**src/rtl/cmd_seq_pkg.sv**
```systemverilog
// Shared state type, command byte constants and script entry layout for cmd_seq_player.
package cmd_seq_pkg;

   typedef enum logic [2:0] {IDLE, LOAD, SEND, WAIT_DONE, GAP} state_t;

   localparam logic [7:0] CMD_GO   = 8'h47;
   localparam logic [7:0] CMD_STOP = 8'h53;

   // Default-width entry; the player rebuilds the same {cmd, dly} layout from its own parameters.
   typedef struct packed {
      logic [7:0]  cmd;
      logic [15:0] dly;
   } entry_t;

endpackage

```
**src/rtl/cmd_seq_mem.sv**
```systemverilog
// Script register file: DEPTH entries, one synchronous write port, one asynchronous read port.
// Contents are deliberately not reset; entries are undefined until written.
module cmd_seq_mem #(
   parameter int DEPTH = 8,
   parameter int WIDTH = 24
) (
   input  logic                     clk,
   input  logic                     wr_en,
   input  logic [$clog2(DEPTH)-1:0] wr_addr,
   input  logic [WIDTH-1:0]         wr_data,
   input  logic [$clog2(DEPTH)-1:0] rd_addr,
   output logic [WIDTH-1:0]         rd_data
);

   logic [WIDTH-1:0] mem [DEPTH];

   always_ff @(posedge clk) begin
      if (wr_en && (int'(wr_addr) < DEPTH))
         mem[wr_addr] <= wr_data;
   end

   assign rd_data = mem[rd_addr];

endmodule

```
**src/rtl/cmd_seq_player.sv**
```systemverilog
// Plays a programmed script of command bytes into UART_tx over trmt/tx_done with per-entry gaps.
// Optional tx_done watchdog is built only when CMD_SEQ_TIMEOUT_EN is defined.
module cmd_seq_player
   import cmd_seq_pkg::*;
#(
   parameter int DEPTH       = 8,
   parameter int DATA_W      = 8,
   parameter int DLY_W       = 16,
   parameter int TIMEOUT_CYC = 100000
) (
   input  logic                       clk,
   input  logic                       rst,
   input  logic                       wr_en,
   input  logic [$clog2(DEPTH)-1:0]   wr_addr,
   input  logic [DATA_W-1:0]          wr_cmd,
   input  logic [DLY_W-1:0]           wr_dly,
   input  logic [$clog2(DEPTH+1)-1:0] num_cmds,
   input  logic                       loop_mode,
   input  logic                       start,
   input  logic                       abort,
   output logic                       trmt,
   output logic [DATA_W-1:0]          tx_data,
   input  logic                       tx_done,
   output logic                       busy,
   output logic                       done,
   output logic [$clog2(DEPTH)-1:0]   cur_idx,
   output logic                       err
);

   localparam int IDX_W = $clog2(DEPTH);
   localparam int CNT_W = $clog2(DEPTH+1);

   typedef struct packed {
      logic [DATA_W-1:0] cmd;
      logic [DLY_W-1:0]  dly;
   } ent_t;

   state_t           state;
   ent_t             wr_ent;
   ent_t             rd_ent;
   logic [CNT_W-1:0] num_lat;
   logic [CNT_W-1:0] num_clamped;
   logic             loop_lat;
   logic [DLY_W-1:0] gap_cnt;
   logic             last_entry;
   logic             wd_expired;

   assign wr_ent      = {wr_cmd, wr_dly};
   assign num_clamped = (int'(num_cmds) > DEPTH) ? CNT_W'(DEPTH) : num_cmds;
   assign last_entry  = ((CNT_W'(cur_idx) + CNT_W'(1)) == num_lat);
   assign busy        = (state != IDLE);

   cmd_seq_mem #(
      .DEPTH (DEPTH),
      .WIDTH (DATA_W + DLY_W)
   ) u_mem (
      .clk     (clk),
      .wr_en   (wr_en),
      .wr_addr (wr_addr),
      .wr_data (wr_ent),
      .rd_addr (cur_idx),
      .rd_data (rd_ent)
   );

   // The gap length stays in gap_cnt from LOAD until tx_done, so it also picks GAP versus LOAD.
   always_ff @(posedge clk) begin
      if (rst) begin
         state    <= IDLE;
         trmt     <= 1'b0;
         tx_data  <= '0;
         done     <= 1'b0;
         cur_idx  <= '0;
         num_lat  <= '0;
         loop_lat <= 1'b0;
         gap_cnt  <= '0;
      end else begin
         trmt <= 1'b0;
         done <= 1'b0;
         if (abort) begin
            state <= IDLE;
         end else begin
            unique case (state)
               IDLE: begin
                  if (start) begin
                     num_lat  <= num_clamped;
                     loop_lat <= loop_mode;
                     cur_idx  <= '0;
                     if (num_clamped == '0)
                        done <= 1'b1;
                     else
                        state <= LOAD;
                  end
               end
               LOAD: begin
                  tx_data <= rd_ent.cmd;
                  gap_cnt <= rd_ent.dly;
                  trmt    <= 1'b1;
                  state   <= SEND;
               end
               SEND: begin
                  state <= WAIT_DONE;
               end
               WAIT_DONE: begin
                  if (tx_done) begin
                     if (last_entry && !loop_lat) begin
                        done  <= 1'b1;
                        state <= IDLE;
                     end else begin
                        cur_idx <= last_entry ? '0 : cur_idx + IDX_W'(1);
                        state   <= (gap_cnt == '0) ? LOAD : GAP;
                     end
                  end else if (wd_expired) begin
                     state <= IDLE;
                  end
               end
               GAP: begin
                  gap_cnt <= gap_cnt - DLY_W'(1);
                  if (gap_cnt <= DLY_W'(1))
                     state <= LOAD;
               end
               default: state <= IDLE;
            endcase
         end
      end
   end

`ifdef CMD_SEQ_TIMEOUT_EN
   localparam int WD_W = $clog2(TIMEOUT_CYC + 1);

   logic [WD_W-1:0] wd_cnt;
   logic            err_r;

   assign wd_expired = (wd_cnt == WD_W'(TIMEOUT_CYC - 1));
   assign err        = err_r;

   // Watchdog counts cycles spent in WAIT_DONE; err stays set until the next accepted start.
   always_ff @(posedge clk) begin
      if (rst) begin
         wd_cnt <= '0;
         err_r  <= 1'b0;
      end else begin
         if (state != WAIT_DONE)
            wd_cnt <= '0;
         else if (!tx_done)
            wd_cnt <= wd_cnt + WD_W'(1);
         if (!abort) begin
            if (state == IDLE && start)
               err_r <= 1'b0;
            else if (state == WAIT_DONE && !tx_done && wd_expired)
               err_r <= 1'b1;
         end
      end
   end
`else
   assign wd_expired = 1'b0;
   assign err        = 1'b0;
`endif

endmodule

```
**config.mk**
```make
export PLATFORM = ihp-sg13g2
export DESIGN_NAME = cmd_seq_player
export DESIGN_NICKNAME = d
export VERILOG_FILES = /design/src/rtl/cmd_seq_pkg.sv /design/src/rtl/cmd_seq_mem.sv /design/src/rtl/cmd_seq_player.sv
export SDC_FILE = /design/constraint.sdc
export NUM_CORES = 1
export LEC_CHECK = 0
export BUFFER_PORTS_ARGS = -buffer_cell sg13g2_buf_2
export CELL_PAD_IN_SITES_DETAIL_PLACEMENT = 0
export CELL_PAD_IN_SITES_GLOBAL_PLACEMENT = 1
export CORE_ASPECT_RATIO = 0.9
export CORE_MARGIN = 22
export CORE_UTILIZATION = 29
export CTS_CLUSTER_DIAMETER = 100
export DETAILED_ROUTE_END_ITERATION = 7
export PLACE_DENSITY_LB_ADDON = 0.1
export SETUP_SLACK_MARGIN = 0.1
export SYNTH_ARGS = -nofsm -noshare
export SYNTH_HDL_FRONTEND = slang
export SYNTH_SLANG_ARGS = --single-unit
```
**constraint.sdc**
```tcl
create_clock -name clk -period 1.3 [get_ports clk]
set_clock_uncertainty 0.15 [all_clocks]
set_input_delay 0.13 -clock clk [delete_from_list [all_inputs] [get_ports clk]]
set_output_delay 0.13 -clock clk [all_outputs]
set_load 0.005 [all_outputs]
```
# Word level (Yosys, flattened, before mapping)
# Memories as Yosys holds them, arrays and structs flattened. A register that Yosys moved wholly into a read port is not among the register bits.
# Index checks and enable logic that the tools add are counted.
[word_totals]
reg_bits = 37
ramBits = 192
in_bits = 38
elab_cells = 63
n_memories = 1
[mem_list]
columns = ["memory", "depth", "word_bits", "rd", "rd_clocked_by_memory_dff", "wr", "line_no", "source"]
rows = [
  ["u_mem.mem", 8, 24, 1, 1, 1, "cmd_seq_mem.sv:15", "logic [WIDTH-1:0] mem [DEPTH];"],
]
[classes]
addsub = 3
magnitude_cmp = 2
n_eq_ne = 10
mux = 24
n_bitwise = 1
n_reduce_logical = 14
[op_table]
columns = ["op", "count"]
rows = [
  ["two-way mux 3 bit", 12],
  ["one-hot mux 16 bit (2 select lines)", 1],
  ["<= comparator 16 x 1 -> 1 bit (second input constant)", 1],
  ["logical NOT 16 bit", 1],
  ["subtractor 16 x 1 -> 16 bit (second input constant)", 1],
  ["one-hot mux 3 bit (5 select lines)", 1],
  ["inequality test 2 bit (second input constant)", 5],
  ["two-way mux 1 bit", 7],
  ["equality test 3 x 2 -> 1 bit (second input constant)", 2],
  ["one-hot mux 3 bit (2 select lines)", 1],
  ["AND reduction 5 bit", 1],
  ["adder 3 x 1 -> 4 bit (second input constant)", 1],
  ["equality test 4 bit", 1],
  ["greater-than comparator 4 bit (second input constant)", 1],
  ["logical NOT 4 bit", 1],
  ["two-way mux 4 bit", 1],
  ["AND reduction 2 bit", 2],
  ["AND reduction 4 bit", 1],
  ["nonzero test 2 bit", 2],
  ["adder 3 x 1 -> 3 bit (second input constant)", 1],
  ["equality test 3 x 1 -> 1 bit (second input constant)", 1],
  ["equality test 3 bit (second input constant)", 1],
  ["logical NOT 3 bit", 1],
  ["AND reduction 3 bit", 1],
  ["6 further kinds", 6],
]

# Longest topological paths before layout
# Gate-level depths: netlist (run 1).
[logic_depth]
ltp_word = 8
ltp_mapped = 9
ltp_nobuf = 6

# Modules after synthesis
# Synthesis (run 1) repeated with hierarchy kept, for this count alone.
[hier_totals]
cells_unflattened = 785
area_unflattened_um2 = 20132.1
[modules_own_cells]
columns = ["module", "n_inst", "cells_per_inst", "area_each_um2"]
rows = [
  ["cmd_seq_mem", 1, 528, 16184.4],
  ["cmd_seq_player", 1, 257, 3947.6],
]

# Least setup slack after synthesis (run 1)
# OpenSTA, ideal clock, no wires.
[synth_timing]
path_kind = "flip-flop to flip-flop"
startpoint = "register with a tool-made name"
endpoint = "register gap_cnt[14]"
t_arrival_ns = 1.055
required_time_ns = 1.024
path_slack_ns = -0.032
path_stages_with_launch = 8
path_buffers = 3
cell_sequence = "dfrbpq_1 -> buf_1 -> buf_4 -> buf_4 -> mux4_1 -> mux2_1 -> o21ai_1 -> a21oi_1"
[synth_rtl]
columns = ["item", "line_no", "source"]
rows = [
  ["to (signal assigned)", "cmd_seq_player.sv:96", "gap_cnt <= rd_ent.dly;"],
  ["to (signal assigned)", "cmd_seq_player.sv:117", "gap_cnt <= gap_cnt - DLY_W'(1);"],
  ["to (decl)", "cmd_seq_player.sv:44", "logic [DLY_W-1:0] gap_cnt;"],
]

# Worst setup path after layout (run 1)
[layout_timing]
startpoint = "register num_lat[1]"
endpoint = "register cur_idx[1]"
[layout_via]
elab_chain_len = 5
[layout_rtl]
columns = ["item", "line_no", "source"]
rows = [
  ["from (decl)", "cmd_seq_player.sv:41", "logic [CNT_W-1:0] num_lat;"],
  ["from (signal assigned)", "cmd_seq_player.sv:85", "num_lat <= num_clamped;"],
  ["equality test 4 bit (*)", "cmd_seq_player.sv:50", "assign last_entry = ((CNT_W'(cur_idx) + CNT_W'(1)) == num_lat);"],
  ["two-way mux 3 bit", "cmd_seq_player.sv:109", "cur_idx <= last_entry ? '0 : cur_idx + IDX_W'(1);"],
  ["two-way mux 3 bit", "cmd_seq_player.sv:105", "if (last_entry && !loop_lat) begin"],
  ["two-way mux 3 bit", "cmd_seq_player.sv:104", "if (tx_done) begin"],
  ["one-hot mux 3 bit (2 select lines)", "cmd_seq_player.sv:82", "unique case (state)"],
  ["to (signal assigned)", "cmd_seq_player.sv:109", ""],
  ["to (decl)", "cmd_seq_player.sv:26", "output logic [$clog2(DEPTH)-1:0] cur_idx,"],
]
# Every way passes the cells marked *; elsewhere a longest branch is shown, timed or not. The select of a mux whose other input is x is not followed.
# A chain may end at the register's enable or synchronous reset.

==> impl_metrics.json, run 1 <==
{
  "status": "finished, violations left",
  "failed_checks": "negative setup slack",
  "cp_num_buf_inv": 2,
  "clock_path_buffers": 3,
  "cp.depth": 8,
  "max_stage_delay_ps": 190,
  "num_antenna_cells": 0,
  "finalNonFillerCells": 1261,
  "yosys.cell_types.count": 35,
  "drive_gt1_share_pct": 21.02,
  "start_util_pct": 29.36,
  "finalHoldViolations": 0,
  "cts_tree": "done",
  "worst_setup_path_end_kind": "register",
  "switchingPower_w": 0.003336,
  "wirelength_mm": 39.65,
  "syn_inst": 824,
  "num_io_pins": 53,
  "tightestPinTransition_ps": 205.8,
  "p_leak_nw": 2789,
  "critPathLaunchType": "register",
  "powerDensity_nw_per_um2": 758.9,
  "ff2ff_path_depth": 8,
  "metal4_wirelength_um": 37,
  "fp.dieArea_um2": 93690,
  "antenna_found_initial": 0,
  "combPwrFrac_pct": 9.0,
  "n_tap_cell": 0,
  "die_w_um": 320.2,
  "route.detailed.wl_per_inst_um": 31.44,
  "metal2_length_mm": 19.21,
  "cts_buffers": 39,
  "critPathArrivalTime_ps": 1330,
  "final_common_cell": "tiehi",
  "hold_path_depth": 4,
  "final_cell_mix": "232 x tiehi, 220 x dfrbpq_1, 197 x mux2_1",
  "min_period_ps": 1315,
  "timing.final.crit_share_pct": 101.2,
  "dp_hpwl_mm": 28.93,
  "grt_max_degree": 9,
  "nFillCells": 4108,
  "whs_ps": 64.65,
  "via_per_inst": 5.518,
  "core.rowCount": 65,
  "postRouteAntennaNets": 0,
  "dr_total_vias": 6958,
  "max_clock_freq_mhz": 760.3,
  "ys_seq_area_share_pct": 57.08,
  "die_h_um": 292.6,
  "ir_drop_mv": 11.50,
  "seqCellArea_um2": 11390,
  "wl_metal3_mm": 20.41,
  "ys_warn_count": 1,
  "cts.clk_slew.worst_paths_ps": 30,
  "final_net_count": 1296,
  "drtIter0Drc": 182,
  "placed_cells": 1156,
  "synth.largest_area_cell": "dfrbpq_1",
  "relSlewSlack_pct": 91.79,
  "path_class": "register to register",
  "root_buffer": "buf_8",
  "crit_required_ps": 1320,
  "numClockSinks": 232,
  "p_total_w": 0.02001,
  "crit_family": "simple AND/OR/NAND/NOR gates",
  "synthTopCellsByArea": "dfrbpq_1 57%, mux2_1 18%, mux4_1 9.2%",
  "crit_slowest_cell": "dfrbpq_2",
  "port-buffer-count": 51,
  "cpMostUsedCell": "buf_2",
  "netlist_area_um2": 19910,
  "multi_input_area_um2": 8065,
  "grt_first_pass_wirelength_mm": 60.18,
  "highest_layer": "Metal4",
  "p_clk_share_pct": 32.3,
  "rsz0062_at_grt": "true",
  "setup_viol": 5,
  "overflow": 0,
  "switching_share_pct": 16.67,
  "htreeDepth": 3,
  "core-area_um2": 67810,
  "track_usage_pct": 5.632,
  "path_cells": "nand2b_1 -> and3_1 -> a221oi_1 -> buf_2 -> o21ai_1 -> buf_2 -> or4_1 -> nand3_1",
  "synth-seq-cells": 232,
  "critPathMaxFanout": 5,
  "pwr-share-seq_pct": 58.7,
  "synth_top_area_share_pct": 57.08,
  "drv_fanout": 0,
  "avgSynthCellArea_um2": 24.16,
  "synthToLayoutAreaGrowth_pct": 32.43,
  "clkLatencyLatePin_ps": 290,
  "cap_violations": 0,
  "setup_ws_ps": -15.28,
  "power.internal_w": 0.01667,
  "first_global_vias": 8000,
  "hp-class": "input pin to register",
  "routabilityCongestion": 0.4795,
  "drc_errors": 0,
  "finalMaxSlewViolations": 0,
  "firstDrtPassIters": 4
}
## registers in the layout (all words and copies together) (netlist names), named ones only
register and flops:
num_lat 4, done 1, loop_lat 1, cur_idx 3, state 3, u_mem.mem 192
gap_cnt 16, tx_data 8, trmt 1
## power by group through the flow
stage	registers (W)	logic [W]	clock network, W
global route	0.0119	0.00199	0.00682
detailed placement	0.0118	0.00167	0
finish	0.0117	0.00180	0.00647
floorplan	0.0116	0.00134	0
CTS	0.0118	0.00179	0.00658
global placement	0.0118	0.00166	0
## path summary, 6_finish.rpt
path         startpoint          to  slack [ps]
max reg2reg  num_lat[1]  cur_idx[1]         -20
min reg2reg  tx_data[4]  tx_data[4]         150
max          num_lat[1]  cur_idx[1]         -20
min               abort        done          60
## cell type report
cell class	count	area share (%)
sequential	232	43.18
multi-input combinational	496	30.59
timing repair buffer	248	13.12
clock buffer	42	6.482
tie	233	6.413
inverter	8	0.1651
clock inverter	2	0.04817
## cell usage after synthesis
master,instances
nand2_1,24
nand3_1,4
a21o_1,4
a22oi_1,4
nor3_1,11
nor2_1,35
nand2b_2,1
tiehi,1
nand3b_1,3
a21oi_2,1
buf_2,10
mux2_1,198
or3_1,7
xor2_1,1
mux4_1,48
or4_1,6
buf_1,69
or2_1,5
nor3_2,1
xnor2_1,2
buf_4,7
nor2_2,2
nand2_2,1
and2_1,3
and3_1,3
nand2b_1,29
nor4_1,4
nor4_2,2
dfrbpq_1,232
a221oi_1,7
tielo,1
a21oi_1,43
inv_1,8
o21ai_1,31
nor2b_1,16
## cells by family (layout without fill, tap and decap cells)
group / after synthesis / in the layout / synth area share (%)
other: 2 / 233 / 0.07290
buffers and inverters: 94 / 300 / 3.700
flip-flops: 232 / 232 / 57.08
multiplexers: 246 / 246 / 27.23
AO/OA/AOI/OAI: 90 / 90 / 4.428
AND/OR/NAND/NOR: 157 / 157 / 7.272
XOR/XNOR: 3 / 3 / 0.2187
## worst min-delay path: stages
cell,delay (ps)
buf_2,60
buf_2,120
or2_1,120
nor2_1,40
## what timing repair did
item | in CTS | in global routing
endpoints found under the hold margin | 203 | 0
pin swaps | 13 | 35
hold buffers | 32 | 0
resized for setup | 55 | 62
setup buffers | 11 | 18
setup endpoints to repair | 36 | 39
## through the flow
stage	setup slack (ps)	util (%)	instance area [µm²]	setup TNS [ps]
2_1_floorplan	1.270	-	21650	0
3_3_place_gp	-58.23	34.12	23140	-418.8
3_5_place_dp	-63.43	34.12	23140	-541.1
4_1_cts	-9.120	38.06	25810	-34.97
5_1_grt	-119.3	38.88	26370	-1218
6_report	-15.28	38.88	26370	-68.68
## metal layers
metal	global-route usage, %	vias up
Metal5	0	-
Metal4	0	0
Metal2	12.07	3111
Metal3	10.56	13
Metal1	-	3834
Note: power is estimated with default switching activity, not from simulation.
==> run 2: changes to the inputs <==
==> constraint.sdc (replaced) <==
create_clock -name clk -period 1.3 [get_ports clk]
set_clock_uncertainty 0.15 [all_clocks]
set_input_delay 0.13 -clock clk [delete_from_list [all_inputs] [get_ports clk]]
set_output_delay 0.13 -clock clk [all_outputs]
set_load 0.05 [all_outputs]
==> run 2 against run 1 <==
Net effect:
- the flow still finishes with violations (negative setup slack)
- flip-flop and latch count stayed put
- largest cell class unchanged
- critical endpoint unchanged
- combinational power hardly changed
- count of clock-buffer cells in the layout is 1 lower
- wire length is 2.5% lower
- hold slack worse by 17 ps
- critical path depth is 1 higher
- register-to-register slack worse by 60 ps
==> impl_metrics.json, run 2 (synthesis results as in run 1) <==
{
  "status": "finished, violations left",
  "failed_checks": "negative setup slack",
  "cp_num_buf_inv": 3,
  "port-buffer-count": 51,
  "drtIter0Drc": 243,
  "numClockSinks": 232,
  "top_regs": "u_mem.mem x192, gap_cnt x16, tx_data x8",
  "grt_first_pass_wirelength_mm": 58.85,
  "cpMostUsedCell": "buf_2",
  "critPathMaxFanout": 4,
  "routabilityCongestion": 0.4740,
  "dr_total_vias": 6933,
  "critPathLaunchType": "register",
  "dpl_cell_area_um2": 23080,
  "drc_errors": 0,
  "crit_slowest_cell": "dfrbpq_2",
  "final_cell_mix": "232 x tiehi, 221 x dfrbpq_1, 197 x mux2_1",
  "preCtsSetupSlack_ps": -119.5,
  "fp.dieArea_um2": 93690,
  "tightestPinTransition_ps": 269.2,
  "max_clock_freq_mhz": 726.8,
  "crit_required_ps": 1320,
  "core.rowCount": 65,
  "n_tap_cell": 0,
  "min_period_ps": 1376,
  "core-area_um2": 67810,
  "worst_setup_path_end_kind": "register",
  "track_usage_pct": 5.496,
  "cap_violations": 0,
  "dp_hpwl_mm": 27.79,
  "setup_ws_ps": -75.86,
  "p_leak_nw": 2788,
  "drive_gt1_share_pct": 20.45,
  "critPathArrivalTime_ps": 1400,
  "start_util_pct": 29.36,
  "path_class": "register to register",
  "die_w_um": 320.2,
  "final_net_count": 1312,
  "overflow": 0,
  "finalMaxSlewViolations": 0,
  "first_global_vias": 7982,
  "timing.final.crit_share_pct": 105.8,
  "path_cells": "nand2b_2 -> and3_1 -> a221oi_1 -> buf_2 -> o21ai_1 -> buf_2 -> buf_2 -> or4_1 -> nand3_1",
  "clkLatencyLatePin_ps": 290,
  "cts.clk_slew.worst_paths_ps": 30,
  "route.detailed.wl_per_inst_um": 30.29,
  "hp-class": "input pin to register",
  "num_antenna_cells": 0,
  "firstDrtPassIters": 4,
  "wirelength_mm": 38.66,
  "ir_drop_mv": 5.621,
  "placed_cells": 1149,
  "regMostFlops": "u_mem.mem",
  "synthToLayoutAreaGrowth_pct": 32.75,
  "via_per_inst": 5.433,
  "max_stage_delay_ps": 190,
  "clock_path_buffers": 3,
  "finalNonFillerCells": 1276,
  "final_common_cell": "tiehi",
  "die_h_um": 292.6,
  "nFillCells": 4083,
  "cts_tree": "done",
  "drv_fanout": 0,
  "grt_max_degree": 9,
  "finalHoldViolations": 0,
  "crit_family": "simple AND/OR/NAND/NOR gates",
  "num_io_pins": 53,
  "rsz0062_at_grt": "true",
  "stdcell_area_um2": 26430,
  "setup_viol": 13,
  "postRouteAntennaNets": 0,
  "antenna_found_initial": 0,
  "root_buffer": "buf_8",
  "htreeDepth": 3,
  "powerDensity_nw_per_um2": 752.6,
  "relSlewSlack_pct": 89.26,
  "cts_buffers": 39,
  "largest_reg_flops": 192
}
==> run 2: cell types whose count changed in the layout (fill, tap and decap cells not counted), sizes merged <==
cell	delta
buf	+15
==> run 2: worst paths after layout <==
check         startpoint     endpoint  slack (ps)  cells past startpoint
max           cur_idx[1]   cur_idx[1]         -80                      9
min                  rst   gap_cnt[7]          50                      3
max reg2reg   cur_idx[1]   cur_idx[1]         -80                      9
min reg2reg  gap_cnt[15]  gap_cnt[15]         150                      2
==> run 2: layout make-up <==
type,instances,area [µm²],share of cell area [%]
clock buffer,41,1664,6.295
clock inverter,2,21.77,0.08237
tie,233,1691,6.398
inverter,8,43.55,0.1647
sequential,232,11390,43.07
multi-input combinational,496,8061,30.50
timing repair buffer,264,3565,13.49
==> run 2: routing by layer <==
metal	share of wire (%)	GRT usage, %	wire [µm]
Metal3	50	10.02	19210
Metal2	50	12.15	19370
Metal5	0	0	0
Metal4	0.19	0	75
==> run 2: worst register-to-register path, stage by stage (launching register included) <==
cell,delay (ps)
dfrbpq_2,190
nand2b_2,110
and3_1,80
a221oi_1,130
buf_2,120
o21ai_1,60
buf_2,100
buf_2,80
or4_1,180
nand3_1,50
==> run 2: repair_timing <==
action                                  CTS  global route
hold endpoints to repair                201             0
pin swaps                                34            28
hold buffers                             32             0
setup buffers                            28            24
gates resized for setup                  67            38
endpoints found under the setup margin   39            39
==> run 2: power by group <==
| part | total (W) | internal, W | switching, W |
|---|---|---|---|
| combinational | 0.00182 | 0.00119 | 0.000628 |
| clock | 0.00633 | 0.00409 | 0.00223 |
| sequential | 0.0118 | 0.0113 | 0.000450 |
==> run 2: per-stage QoR <==
stage	util [%]	hold WS [ps]	total power (W)	setup TNS, ps
2_1_floorplan	-	96.46	0.01300	-323.7
5_1_grt	38.98	41.36	0.02059	-1831
3_5_place_dp	34.04	142.5	0.01352	-597.1
3_3_place_gp	34.04	146.2	0.01352	-604.5
4_1_cts	38.33	17.99	0.02001	-431.5
6_report	38.98	47.33	0.01989	-467.8
